### config.mk
export PLATFORM = asap7
export DESIGN_NAME = sync_fifo_flags
export DESIGN_NICKNAME = d
export VERILOG_FILES = /design/src/rtl/sync_fifo_flags.sv
export SDC_FILE = /design/constraint.sdc
export NUM_CORES = 1
export LEC_CHECK = 0
export BUFFER_PORTS_ARGS = -buffer_cell BUFx4_ASAP7_75t_R
export CELL_PAD_IN_SITES_DETAIL_PLACEMENT = 0
export CELL_PAD_IN_SITES_GLOBAL_PLACEMENT = 1
export CORE_ASPECT_RATIO = 0.9
export CORE_MARGIN = 1
export CORE_UTILIZATION = 54
export CORNER = TC
export CTS_CLUSTER_SIZE = 25
export DETAILED_ROUTE_END_ITERATION = 8
export PLACE_DENSITY = 0.92
export SLEW_MARGIN = 5
export SYNTH_ARGS = -nofsm -noshare
export SYNTH_HDL_FRONTEND = slang
export SYNTH_SLANG_ARGS = --single-unit
### constraint.sdc
# times in ps, capacitances in fF
create_clock -name clk -period 880 [get_ports clk]
set_clock_uncertainty 15 [all_clocks]
set_input_delay 88 -clock clk [delete_from_list [all_inputs] [get_ports clk]]
set_output_delay 88 -clock clk [all_outputs]
set_load 2 [all_outputs]
### src/rtl/sync_fifo_flags.sv
// rtl/sync_fifo_flags.sv - single-clock FIFO with occupancy count, threshold flags and error pulses
//
// Purpose:
//   Parametrised single-clock FIFO. Keeps an explicit occupancy count and
//   derives full/empty/almost_full/almost_empty from it. A rejected write or
//   read produces a registered one-cycle overflow/underflow pulse and changes
//   no other state.
//
// Optional feature macro: SYNC_FIFO_FWFT_EN
//   Defined   : first-word-fall-through. data_out shows the head word
//               combinationally while not empty (0 when empty), and read_en
//               pops the head.
//   Undefined : registered read. data_out updates the cycle after an
//               accepted read and holds otherwise.
//
// Ports:
//   clk          in   system clock, rising edge
//   reset        in   synchronous active-high reset
//   write_en     in   write request
//   data_in      in   write data, DATA_WIDTH bits
//   read_en      in   read request (pop acknowledge in FWFT mode)
//   data_out     out  read data, DATA_WIDTH bits
//   full         out  count == DEPTH
//   empty        out  count == 0
//   almost_full  out  count >= AF_THRESH
//   almost_empty out  count <= AE_THRESH
//   count        out  occupancy 0..DEPTH, $clog2(DEPTH)+1 bits
//   overflow     out  one-cycle pulse: write rejected
//   underflow    out  one-cycle pulse: read rejected

module sync_fifo_flags #(
  parameter int DATA_WIDTH = 8,
  parameter int DEPTH      = 16,
  parameter int AF_THRESH  = DEPTH - 2,
  parameter int AE_THRESH  = 2
) (
  input  logic                     clk,
  input  logic                     reset,
  input  logic                     write_en,
  input  logic [DATA_WIDTH-1:0]    data_in,
  input  logic                     read_en,
  output logic [DATA_WIDTH-1:0]    data_out,
  output logic                     full,
  output logic                     empty,
  output logic                     almost_full,
  output logic                     almost_empty,
  output logic [$clog2(DEPTH):0]   count,
  output logic                     overflow,
  output logic                     underflow
);

  localparam int AW = $clog2(DEPTH);
  localparam int CW = AW + 1;

  localparam logic [CW-1:0] DEPTH_C = CW'(DEPTH);
  localparam logic [CW-1:0] AF_C    = CW'(AF_THRESH);
  localparam logic [CW-1:0] AE_C    = CW'(AE_THRESH);

  if ((DEPTH < 4) || ((DEPTH & (DEPTH - 1)) != 0)) begin : g_bad_depth
    $error("sync_fifo_flags: DEPTH must be a power of two and at least 4");
  end
  if ((AF_THRESH < 1) || (AF_THRESH > DEPTH)) begin : g_bad_af
    $error("sync_fifo_flags: AF_THRESH must be in 1..DEPTH");
  end
  if ((AE_THRESH < 0) || (AE_THRESH > DEPTH - 1)) begin : g_bad_ae
    $error("sync_fifo_flags: AE_THRESH must be in 0..DEPTH-1");
  end

  logic [DATA_WIDTH-1:0] mem_q [DEPTH];

  logic [AW-1:0] wr_ptr_q, wr_ptr_d;
  logic [AW-1:0] rd_ptr_q, rd_ptr_d;
  logic [CW-1:0] count_q,  count_d;
  logic          overflow_q,  overflow_d;
  logic          underflow_q, underflow_d;

  logic wr_ok;
  logic rd_ok;

  // Flags come straight from the count register so they never glitch.
  assign full         = (count_q == DEPTH_C);
  assign empty        = (count_q == '0);
  assign almost_full  = (count_q >= AF_C);
  assign almost_empty = (count_q <= AE_C);
  assign count        = count_q;
  assign overflow     = overflow_q;
  assign underflow    = underflow_q;

  // A full FIFO still takes a write when the same cycle pops a word.
  assign rd_ok = read_en && !empty;
  assign wr_ok = write_en && (!full || rd_ok);

  always_comb begin
    wr_ptr_d    = wr_ptr_q;
    rd_ptr_d    = rd_ptr_q;
    count_d     = count_q;
    overflow_d  = write_en && !wr_ok;
    underflow_d = read_en && !rd_ok;

    if (wr_ok) begin
      wr_ptr_d = wr_ptr_q + AW'(1);
    end
    if (rd_ok) begin
      rd_ptr_d = rd_ptr_q + AW'(1);
    end

    case ({wr_ok, rd_ok})
      2'b10:   count_d = count_q + CW'(1);
      2'b01:   count_d = count_q - CW'(1);
      default: count_d = count_q;
    endcase
  end

  always_ff @(posedge clk) begin
    if (reset) begin
      wr_ptr_q    <= '0;
      rd_ptr_q    <= '0;
      count_q     <= '0;
      overflow_q  <= 1'b0;
      underflow_q <= 1'b0;
    end else begin
      wr_ptr_q    <= wr_ptr_d;
      rd_ptr_q    <= rd_ptr_d;
      count_q     <= count_d;
      overflow_q  <= overflow_d;
      underflow_q <= underflow_d;
    end
  end

  // Storage is deliberately not reset; the pointers and count define what is valid.
  always_ff @(posedge clk) begin
    if (!reset && wr_ok) begin
      mem_q[wr_ptr_q] <= data_in;
    end
  end

`ifdef SYNC_FIFO_FWFT_EN
  assign data_out = empty ? '0 : mem_q[rd_ptr_q];
`else
  logic [DATA_WIDTH-1:0] data_out_q;

  always_ff @(posedge clk) begin
    if (reset) begin
      data_out_q <= '0;
    end else if (rd_ok) begin
      data_out_q <= mem_q[rd_ptr_q];
    end
  end

  assign data_out = data_out_q;
`endif

endmodule

==> impl_metrics.csv, run 1 <==
group,metric,value,unit
clock_tree,cts_root_buffer,"BUFx4",
flow_run,cap_violations,0,
finish,layout_commonest_cell,"DFFHQNx1",
clock_tree,post-cts-setup-buffers,0,
grt,overflow,0,
worst_hold_path,min_to,"underflow",
route,drtIter0Drc,149,
grt,grt_pass1_vias,6088,
floorplanning,rows,49,
critical_path,path_max_fanout,76,
clock_tree,ctsHtreeMaxLevel,4,
critical_path,crit_path_start,"rd_ptr_q[0]",
route,wire_per_inst,2.26,um
synthesis,ys_seq_area_share,40.8,%
finish,drive_gt1_share,32.5,%
clock_tree,numCtsBuffers,17,
sta,fmax,2250,MHz
route,wl_m4,239,um
floorplanning,start_util,55.0,%
power,swShare,31.4,%
route,highest_layer,"M5",
critical_path,cp.arrival,505,ps
power,p_int,0.502,mW
power,ir_drop,2840,uV
critical_path,required,942,ps
clock_tree,postCtsHoldBufs,0,
finish,diodes,0,
power,clockPowerShare,28.1,%
grt,grt_start_max_net_pins,77,
clock_tree,clk_path_buf_depth,2,
route,vias_per_cell,7.65,
floorplanning,die_x,16.9,um
clock_tree,clk_latency,91,ps
sta,rsz0062_at_grt,"false",
sta,timing.hold.ws,14.3,ps
floorplanning,dieArea,261,um^2
synthesis,synth.distinct_cells,37,
critical_path,reg2reg_slack,436,ps
power,cellLeakagePower,103,nW
power,switchingPower,0.230,mW
floorplanning,core_area,196,um^2
route,drc_errors,0,
synthesis,synth_area,108,um^2
route,drtPass1Iterations,4,
power,p_per_area,6560,nW/um^2
finish,synthToLayoutAreaGrowth,3.40,%
critical_path,r2r-start,"rd_ptr_q[0]",
finish,final_net_count,800,
sta,setup-tns-final,0,ps
grt,grt_use_total,9.46,%
placed_design,dpl.hpwl,1360,um
clock_tree,cts_sinks,151,
worst_hold_path,hp-start,"read_en",
sta,worst_slew_pin_slew,288,ps
synthesis,synth-async-reset-ratio,0,%
sta,setup_slack,436,ps
sta,setup_viol,0,
critical_path,path_class,"reg -> reg",
placed_design,place_ws,456,ps
synthesis,ys_dominant_reg_cell,"DFFHQNx1",
outcome,status,"finished clean",
finish,fillCellCount,942,
sta,fin_crit,444,ps
critical_path,crit_path_start_kind,"register",
finish,final_cell_mix,"150 x DFFHQNx1, 138 x NAND2x1, 80 x OA21x2",
worst_hold_path,min_path_cells,2,
clock_tree,path_clk_slew,17,ps
route,ant_nets,0,
synthesis,syn_area_per_cell,0.133,um^2
route,drt-total-wl,2020,um
synthesis,ys_warn_count,1,
synthesis,synthCells,815,
clock_tree,ctsResizeCount,0,
power,seq_power_share,40.7,%
route,wl_m2,797,um
floorplanning,die_h,15.4,um
finish,multi_input_area,52.7,um^2
route,vias,6859,
placed_design,gp_congestion,0.612,
critical_path,r2r_cells,5,
floorplanning,ios,31,
synthesis,synth_nets,829,
grt,grt_pass1_wl,3150,um
critical_path,r2r_end,"data_out[5]",
finish,seq_area,44.1,um^2
worst_hold_path,worst_hold_path_type,"in -> reg",
sta,slew_viol_final,0,
clock_tree,tritoncts,"done",
power,p_comb_share,31.2,%
sta,period_share,50.4,%
placed_design,port_buffers,30,
sta,slew_headroom,10.1,%
sta,hold_viol_final,0,
route,wl_m3,943,um
synthesis,synth-seq-cells,151,
critical_path,endpoint_kind,"register",
-- state kept, by name, indices dropped and copies added, names as in the netlist --
| signal | flops |
|---|---|
| count | 5 |
| data_out | 8 |
| mem_q | 128 |
| overflow | 1 |
| rd_ptr_q | 4 |
| underflow | 1 |
| wr_ptr_q | 4 |
-- worst max-delay path, cell delays in order, from the launching register on --
cell      delay [ps]
DFFHQNx3         103
BUFx3             71
OA211x2           81
OR3x1             33
AO221x1           31
OA211x2           36
-- power groups by stage --
stage / registers (mW) / logic [mW] / clock network (mW)
detailed placement: 0.305 / 0.227 / 0
global placement: 0.304 / 0.225 / 0
CTS: 0.298 / 0.228 / 0.207
floorplan: 0.291 / 0.210 / 0
finish: 0.298 / 0.229 / 0.206
global route: 0.300 / 0.238 / 0.213
-- cell families (layout without fill, tap and decap cells) --
group                    count (synthesis)  after routing  share of synthesized area (%)
adder cells (fa/ha/maj)                  2              2                          0.378
XOR/XNOR                                 6              6                          0.904
AO/OA/AOI/OAI                          238            238                           24.6
flip-flops                             151            151                           40.8
buffers and inverters                  147            131                           10.5
AND/OR/NAND/NOR                        271            271                           22.9
-- cell usage after synthesis, types with 14 or more instances --
cell type    n  area (um^2)
OAI21x1     34         3.97
OR3x1       22         1.92
OA21x2      80         8.16
NOR2x1      17         1.49
AND2x2      47         4.11
AND3x1      15         1.31
BUFx2       42         3.06
BUFx3       16         1.40
OA211x2     43         5.02
DFFHQNx1   151         44.0
AOI221x1    14         2.86
AO21x1      55         4.81
INVx1       65         2.84
NAND2x1    138         12.1
-- metal layers --
metal  global-route usage, %  vias to the layer above
M4                      3.08                       45
M1                         -                     2655
M2                      23.4                     3729
M7                         0                        -
M6                         0                        0
M5                      2.03                        0
M3                      17.8                      430
-- area by class of cell --
type,instances,area share (%)
Clock buffer,23,4.30
Clock inverter,9,1.01
Timing Repair Buffer,31,2.82
Multi-Input combinational cell,517,47.2
Tap cell,98,2.56
Inverter,68,2.70
Sequential cell,151,39.5
-- worst max-delay path by stage --
stage | endpoint | depth (start not counted) | slack [ps]
3_3_place_gp | count[3] | 12 | 463
5_1_grt | data_out[5] | 6 | 444
4_1_cts | count[3] | 11 | 470
3_5_place_dp | count[3] | 12 | 456
2_1_floorplan | count[3] | 11 | 502
6_report | data_out[5] | 5 | 436
-- through the flow --
step           total power, mW  util (%)  instance area, um^2  cells
2_1_floorplan            0.501         -                  108    815
3_3_place_gp             0.529      53.8                  106    865
3_5_place_dp             0.532      53.8                  106    865
4_1_cts                  0.733      56.8                  112    897
5_1_grt                  0.751      56.8                  112    897
6_report                 0.732      56.8                  112    897
Power figures use the tool's default switching activity.
==> run 2: changes to the inputs <==
- ABC_AREA: default -> 1
- CORE_UTILIZATION: 54 -> 50
- PLACE_DENSITY: 0.92 -> 0.88
- clock period: 880 -> 420 ps (I/O delays scaled with it)
==> run 2 against run 1 <==
Compared with the run above:
- combinational power rose by 120%
- final cell count rose by 31%
- critical path type unchanged
- register-to-register slack got worse by 400 ps
- largest power group unchanged
- critical endpoint is now mem_q[11][5]
==> impl_metrics.csv, run 2 <==
group,metric,value,unit
power,cellLeakagePower,117,nW
critical_path,r2r-start,"count[3]",
grt,overflow,0,
critical_path,cp.arrival,446,ps
clock_tree,clk_path_buf_depth,2,
clock_tree,ctsResizeCount,0,
sta,slew_headroom,42.9,%
sta,rsz0062_at_grt,"false",
sta,hold_viol_final,0,
route,ant_nets,0,
critical_path,r2r_cells,8,
critical_path,r2r_end,"mem_q[11][5]",
route,wl_m3,1140,um
clock_tree,cts_sinks,151,
floorplanning,ios,31,
critical_path,path_class,"reg -> reg",
synthesis,synth.distinct_cells,26,
route,drtPass1Iterations,4,
synthesis,synth.most_common_cell,"NOR2x1",
route,wl_m2,1010,um
synthesis,synth_nets,1051,
synthesis,ys_top_cells_by_area,"DFFHQNx1 35%, NOR2x1 18%, AOI21x1 15%, AO21x1 5.3%, INVx1 5.3%",
finish,largest_reg_flops,128,
worst_hold_path,worst_hold_path_type,"in -> reg",
worst_hold_path,min_to,"count[1]",
finish,final_net_count,1064,
placed_design,place_inst,1126,
synthesis,synth-async-reset-ratio,0,%
synthesis,synth_common_cells,"263 x NOR2x1, 165 x AOI21x1, 151 x DFFHQNx1, 151 x INVx1, 76 x AO21x1",
route,drc_errors,0,
route,vias_per_cell,6.91,
finish,fin_area,133,um^2
route,drtIter0Drc,167,
grt,grt_pass1_wl,3870,um
grt,grt_use_total,9.79,%
critical_path,required,481,ps
sta,slew_viol_final,0,
critical_path,path_max_fanout,36,
floorplanning,rows,55,
clock_tree,tritoncts,"done",
placed_design,dpl-instance-area,126,um^2
synthesis,ys_warn_count,1,
worst_hold_path,hp-start,"reset",
floorplanning,die_x,18.6,um
grt,grt_start_max_net_pins,62,
finish,layout.cells.non_filler,1171,
finish,final_cell_mix,"263 x NOR2x1, 165 x AOI21x1, 151 x INVx1",
synthesis,synthCells,1037,
placed_design,gp_congestion,0.568,
power,total_power,1.50,mW
floorplanning,dieArea,316,um^2
power,p_per_area,11300,nW/um^2
grt,grt_pass1_vias,7494,
clock_tree,ctsHtreeMaxLevel,4,
route,wl_m4,230,um
route,vias,8096,
clock_tree,cts_root_buffer,"BUFx4",
finish,regMostFlops,"mem_q",
placed_design,port_buffers,30,
route,wire_per_inst,2.07,um
finish,layout_commonest_cell,"NOR2x1",
finish,synthToLayoutAreaGrowth,6.44,%
sta,worst_slew_pin_slew,183,ps
synthesis,synth_area,125,um^2
synthesis,ys_seq_area_share,35.4,%
finish,diodes,0,
clock_tree,clk_latency,87,ps
sta,fmax,2590,MHz
sta,setup_viol,0,
finish,final_util,53.8,%
critical_path,endpoint_kind,"register",
critical_path,crit_path_start_kind,"register",
floorplanning,start_util,50.6,%
floorplanning,die_h,17.0,um
floorplanning,core_area,246,um^2
synthesis,yosysTopAreaCell,"DFFHQNx1",
clock_tree,path_clk_slew,15,ps
clock_tree,post-cts-setup-buffers,0,
clock_tree,numCtsBuffers,17,
critical_path,reg2reg_slack,35,ps
finish,drive_gt1_share,15.7,%
sta,fin_crit,385,ps
flow_run,cap_violations,0,
route,drt-total-wl,2430,um
synthesis,synth-seq-cells,151,
outcome,status,"finished clean",
synthesis,syn_area_per_cell,0.120,um^2
placed_design,dpl.hpwl,1570,um
sta,period_share,91.8,%
sta,setup-tns-final,0,ps
worst_hold_path,min_path_cells,4,
synthesis,ys_dominant_reg_cell,"DFFHQNx1",
power,ir_drop,5390,uV
synthesis,synth_top_area_share,35.4,%
[run 2: power breakdown]
group          total (mW)  leakage, nW  switching (mW)  internal (mW)
registers           0.567         33.5          0.0358          0.531
clock network       0.432         8.21           0.168          0.264
logic               0.505         75.4           0.292          0.212
total                1.50          117           0.496           1.01
[run 2: cells by family after synthesis]
logic type / after synthesis / synth area share (%)
simple gates: 351 / 25.8
compound gates: 302 / 26.7
buf+inv: 228 / 11.4
flops: 151 / 35.4
xor+xnor: 3 / 0.386
fa+ha+maj: 2 / 0.328
[run 2: how the worst max path moves through the flow]
stage / from / to / slack (ps) / cells past startpoint
global route: count[3] / count[3] / 27 / 10
finish: count[3] / mem_q[11][5] / 35 / 8
floorplan: count[4] / count[3] / 46 / 11
CTS: count[3] / count[3] / 37 / 10
detailed placement: count[3] / count[3] / 32 / 10
global placement: count[3] / count[3] / 38 / 10
[run 2: final cells by class]
class | count | area, um^2
well taps | 110 | 3.21
repair buffers | 71 | 6.78
clock buffers | 27 | 5.35
multi-input cells | 658 | 66.3
flip-flops and latches | 151 | 44.0
inverters | 151 | 6.60
clock inverters | 3 | 0.248
fillers | 1266 | 114
[run 2: layer usage]
metal / up-vias / GRT usage, % / share of wire [%]
M2: 4376 / 24.8 / 42
M4: 41 / 2.36 / 9.5
M6: 0 / 0 / 0
M5: 0 / 1.73 / 1.5
M3: 415 / 18.9 / 47
M1: 3264 / - / -
M7: - / 0 / 0
[run 2: what timing repair did]
action / 4_1_cts / 5_1_grt
endpoints found under the hold margin: 145 / 1
hold buffers: 14 / 1
setup endpoints to repair: 0 / 0
[run 2: critical path, cell delays in order (launching register included)]
cell and delay (ps):
DFFHQNx1 81, NAND2x2 31, NOR3x2 21, AOI21x1 45, AND3x1 41, BUFx10 30, NAND2x2 44, NOR2x1 21
NOR2x1 13
[run 2: through the flow]
| stage | hold slack [ps] | setup WS, ps |
|---|---|---|
| global placement | 50.0 | 38.1 |
| CTS | 2.14 | 37.1 |
| global route | 2.89 | 27.4 |
| finish | 5.45 | 34.6 |
| floorplan | 29.6 | 46.2 |
| detailed placement | 50.2 | 31.7 |
==> run 3: changes to the inputs <==
- ABC_AREA: 1 -> default
- PLACE_DENSITY: 0.88 -> 0.87
==> run 3 against run 2 <==
Compared with the run above:
- routed wire length shrank 16%
- final cell count down 21%
- critical endpoint is now count[3]
- total power up 2.9%
- first-iteration DRC count is 16% lower
- combinational power is 1% lower
- sequential share of layout area increased by 5.4 points
- largest cell class unchanged
- die area fell by 12%
- largest power group unchanged
- clock power fell by 0.9%
- clock-buffer cell count grew 2
- setup slack got worse by 8.4 ps
==> impl_metrics.csv, run 3 (same netlist as run 1, synthesis figures left out) <==
group,metric,value,unit
grt,grt_start_max_net_pins,32,
placed_design,gp_congestion,0.577,
floorplanning,ios,31,
floorplanning,start_util,50.8,%
floorplanning,die_h,15.9,um
clock_tree,cts_root_buffer,"BUFx4",
route,ant_nets,0,
clock_tree,ctsResizeCount,0,
power,ir_drop,4190,uV
finish,seq_area,44.0,um^2
finish,fillCellCount,992,
floorplanning,die_x,17.5,um
sta,setup_viol,0,
clock_tree,tritoncts,"done",
floorplanning,dieArea,279,um^2
route,wire_per_inst,2.20,um
floorplanning,rows,51,
finish,final_util,53.6,%
critical_path,path_class,"reg -> reg",
worst_hold_path,worst_hold_path_type,"in -> reg",
power,cellLeakagePower,106,nW
critical_path,path_max_fanout,6,
sta,worst_slew_pin_slew,170,ps
critical_path,cpPeakStageDelay,70,ps
clock_tree,clk_path_buf_depth,2,
grt,grt_pass1_vias,6253,
critical_path,cp.arrival,453,ps
clock_tree,postCtsHoldBufs,14,
clock_tree,numCtsBuffers,17,
sta,slew_viol_final,0,
finish,synthToLayoutAreaGrowth,5.44,%
outcome,status,"finished clean",
grt,grt_use_total,9.18,%
route,drtPass1Iterations,4,
route,drtIter0Drc,141,
finish,final_net_count,828,
critical_path,required,479,ps
finish,largest_reg_flops,128,
critical_path,crit_slowest_cell,"DFFHQNx1",
sta,slew_headroom,46.8,%
worst_hold_path,min_path_cells,4,
route,drc_errors,0,
sta,fin_crit,394,ps
critical_path,endpoint_kind,"register",
critical_path,crit_path_start_kind,"register",
floorplanning,core_area,213,um^2
clock_tree,cts_sinks,151,
route,vias_per_cell,7.46,
grt,overflow,0,
finish,diodes,0,
sta,hold_viol_final,0,
route,drt-total-wl,2050,um
finish,drive_gt1_share,34.7,%
sta,setup-tns-final,0,ps
flow_run,cap_violations,0,
finish,multi_input_area,52.7,um^2
power,p_per_area,13600,nW/um^2
sta,fmax,2540,MHz
clock_tree,post-cts-setup-buffers,0,
clock_tree,ctsHtreeMaxLevel,4,
finish,regMostFlops,"mem_q",
critical_path,path_cells,"AND5x2, OR3x2, INVx2, FAx1, INVx1, FAx1, INVx1, OA21x2, AO32x1, XNOR2x1, AND2x2",
grt,grt_pass1_wl,3210,um
critical_path,r2r_cells,11,
sta,rsz0062_at_grt,"false",
placed_design,dpl.hpwl,1420,um
clock_tree,path_clk_slew,15,ps
sta,period_share,93.8,%
clock_tree,clk_latency,84,ps
placed_design,port_buffers,30,
route,vias,6926,
finish,layout_commonest_cell,"DFFHQNx1",
finish,final_cell_mix,"150 x DFFHQNx1, 138 x NAND2x1, 80 x OA21x2",
## run 3: cell types whose count changed in the layout (fill, tap and decap cells not counted), moves of 42 or more
cell,before,now
OA211x2,1,43
INVx1,151,65
AOI21x1,165,2
OA21x2,35,80
NAND2x1,35,138
NOR2x1,263,17
## run 3: final timing paths
check,start,endpoint,slack [ps]
max reg2reg,count[1],count[3],26
max,count[1],count[3],26
min,read_en,underflow,5
min reg2reg,mem_q[5][3],mem_q[5][3],36
## run 3: area by class of cell
cell class / instances / area share, %
clock inverter: 2 / 0.154
sequential: 151 / 38.7
inverter: 68 / 2.65
timing repair buffer: 59 / 4.84
clock buffer: 29 / 4.81
multi-input combinational: 517 / 46.3
tap: 102 / 2.61
## run 3: routing by layer
layer | part of all wire (%) | wire, um | track usage, %
M2 | 40 | 827 | 22.3
M6 | 0 | 0 | 0
M4 | 8.9 | 183 | 2.09
M7 | 0 | 0 | 0
M3 | 49 | 992 | 17.9
M5 | 2.0 | 41 | 2.39
## run 3: per-stage QoR
stage	instances	hold slack (ps)	setup WS [ps]	area (um^2)	total power, mW
6_report	928	5.06	26.2	114	1.55
5_1_grt	928	0.343	14.7	114	1.59
4_1_cts	928	1.62	30.2	114	1.55
3_5_place_dp	883	37.0	25.6	107	1.13
3_3_place_gp	883	36.5	39.6	107	1.12
2_1_floorplan	815	28.9	43.8	108	1.05
## run 3: worst max-delay path: cells and delay by family, from the launching register on
| family | cells | cell delay (ps) |
|---|---|---|
| AOI/OAI and AO/OA | 2 | 51 |
| adders and majority gates | 2 | 53 |
| DFF | 1 | 70 |
| xor gates and xnor gates | 1 | 23 |
| buffers and inverters | 3 | 56 |
| and+or+nand+nor | 3 | 113 |
## run 3: report_power, final
| part | total [mW] | switching, mW | internal [mW] |
|---|---|---|---|
| Clock | 0.428 | 0.162 | 0.266 |
| Sequential | 0.621 | 0.0684 | 0.553 |
| Combinational | 0.499 | 0.232 | 0.267 |
| Total | 1.55 | 0.463 | 1.08 |
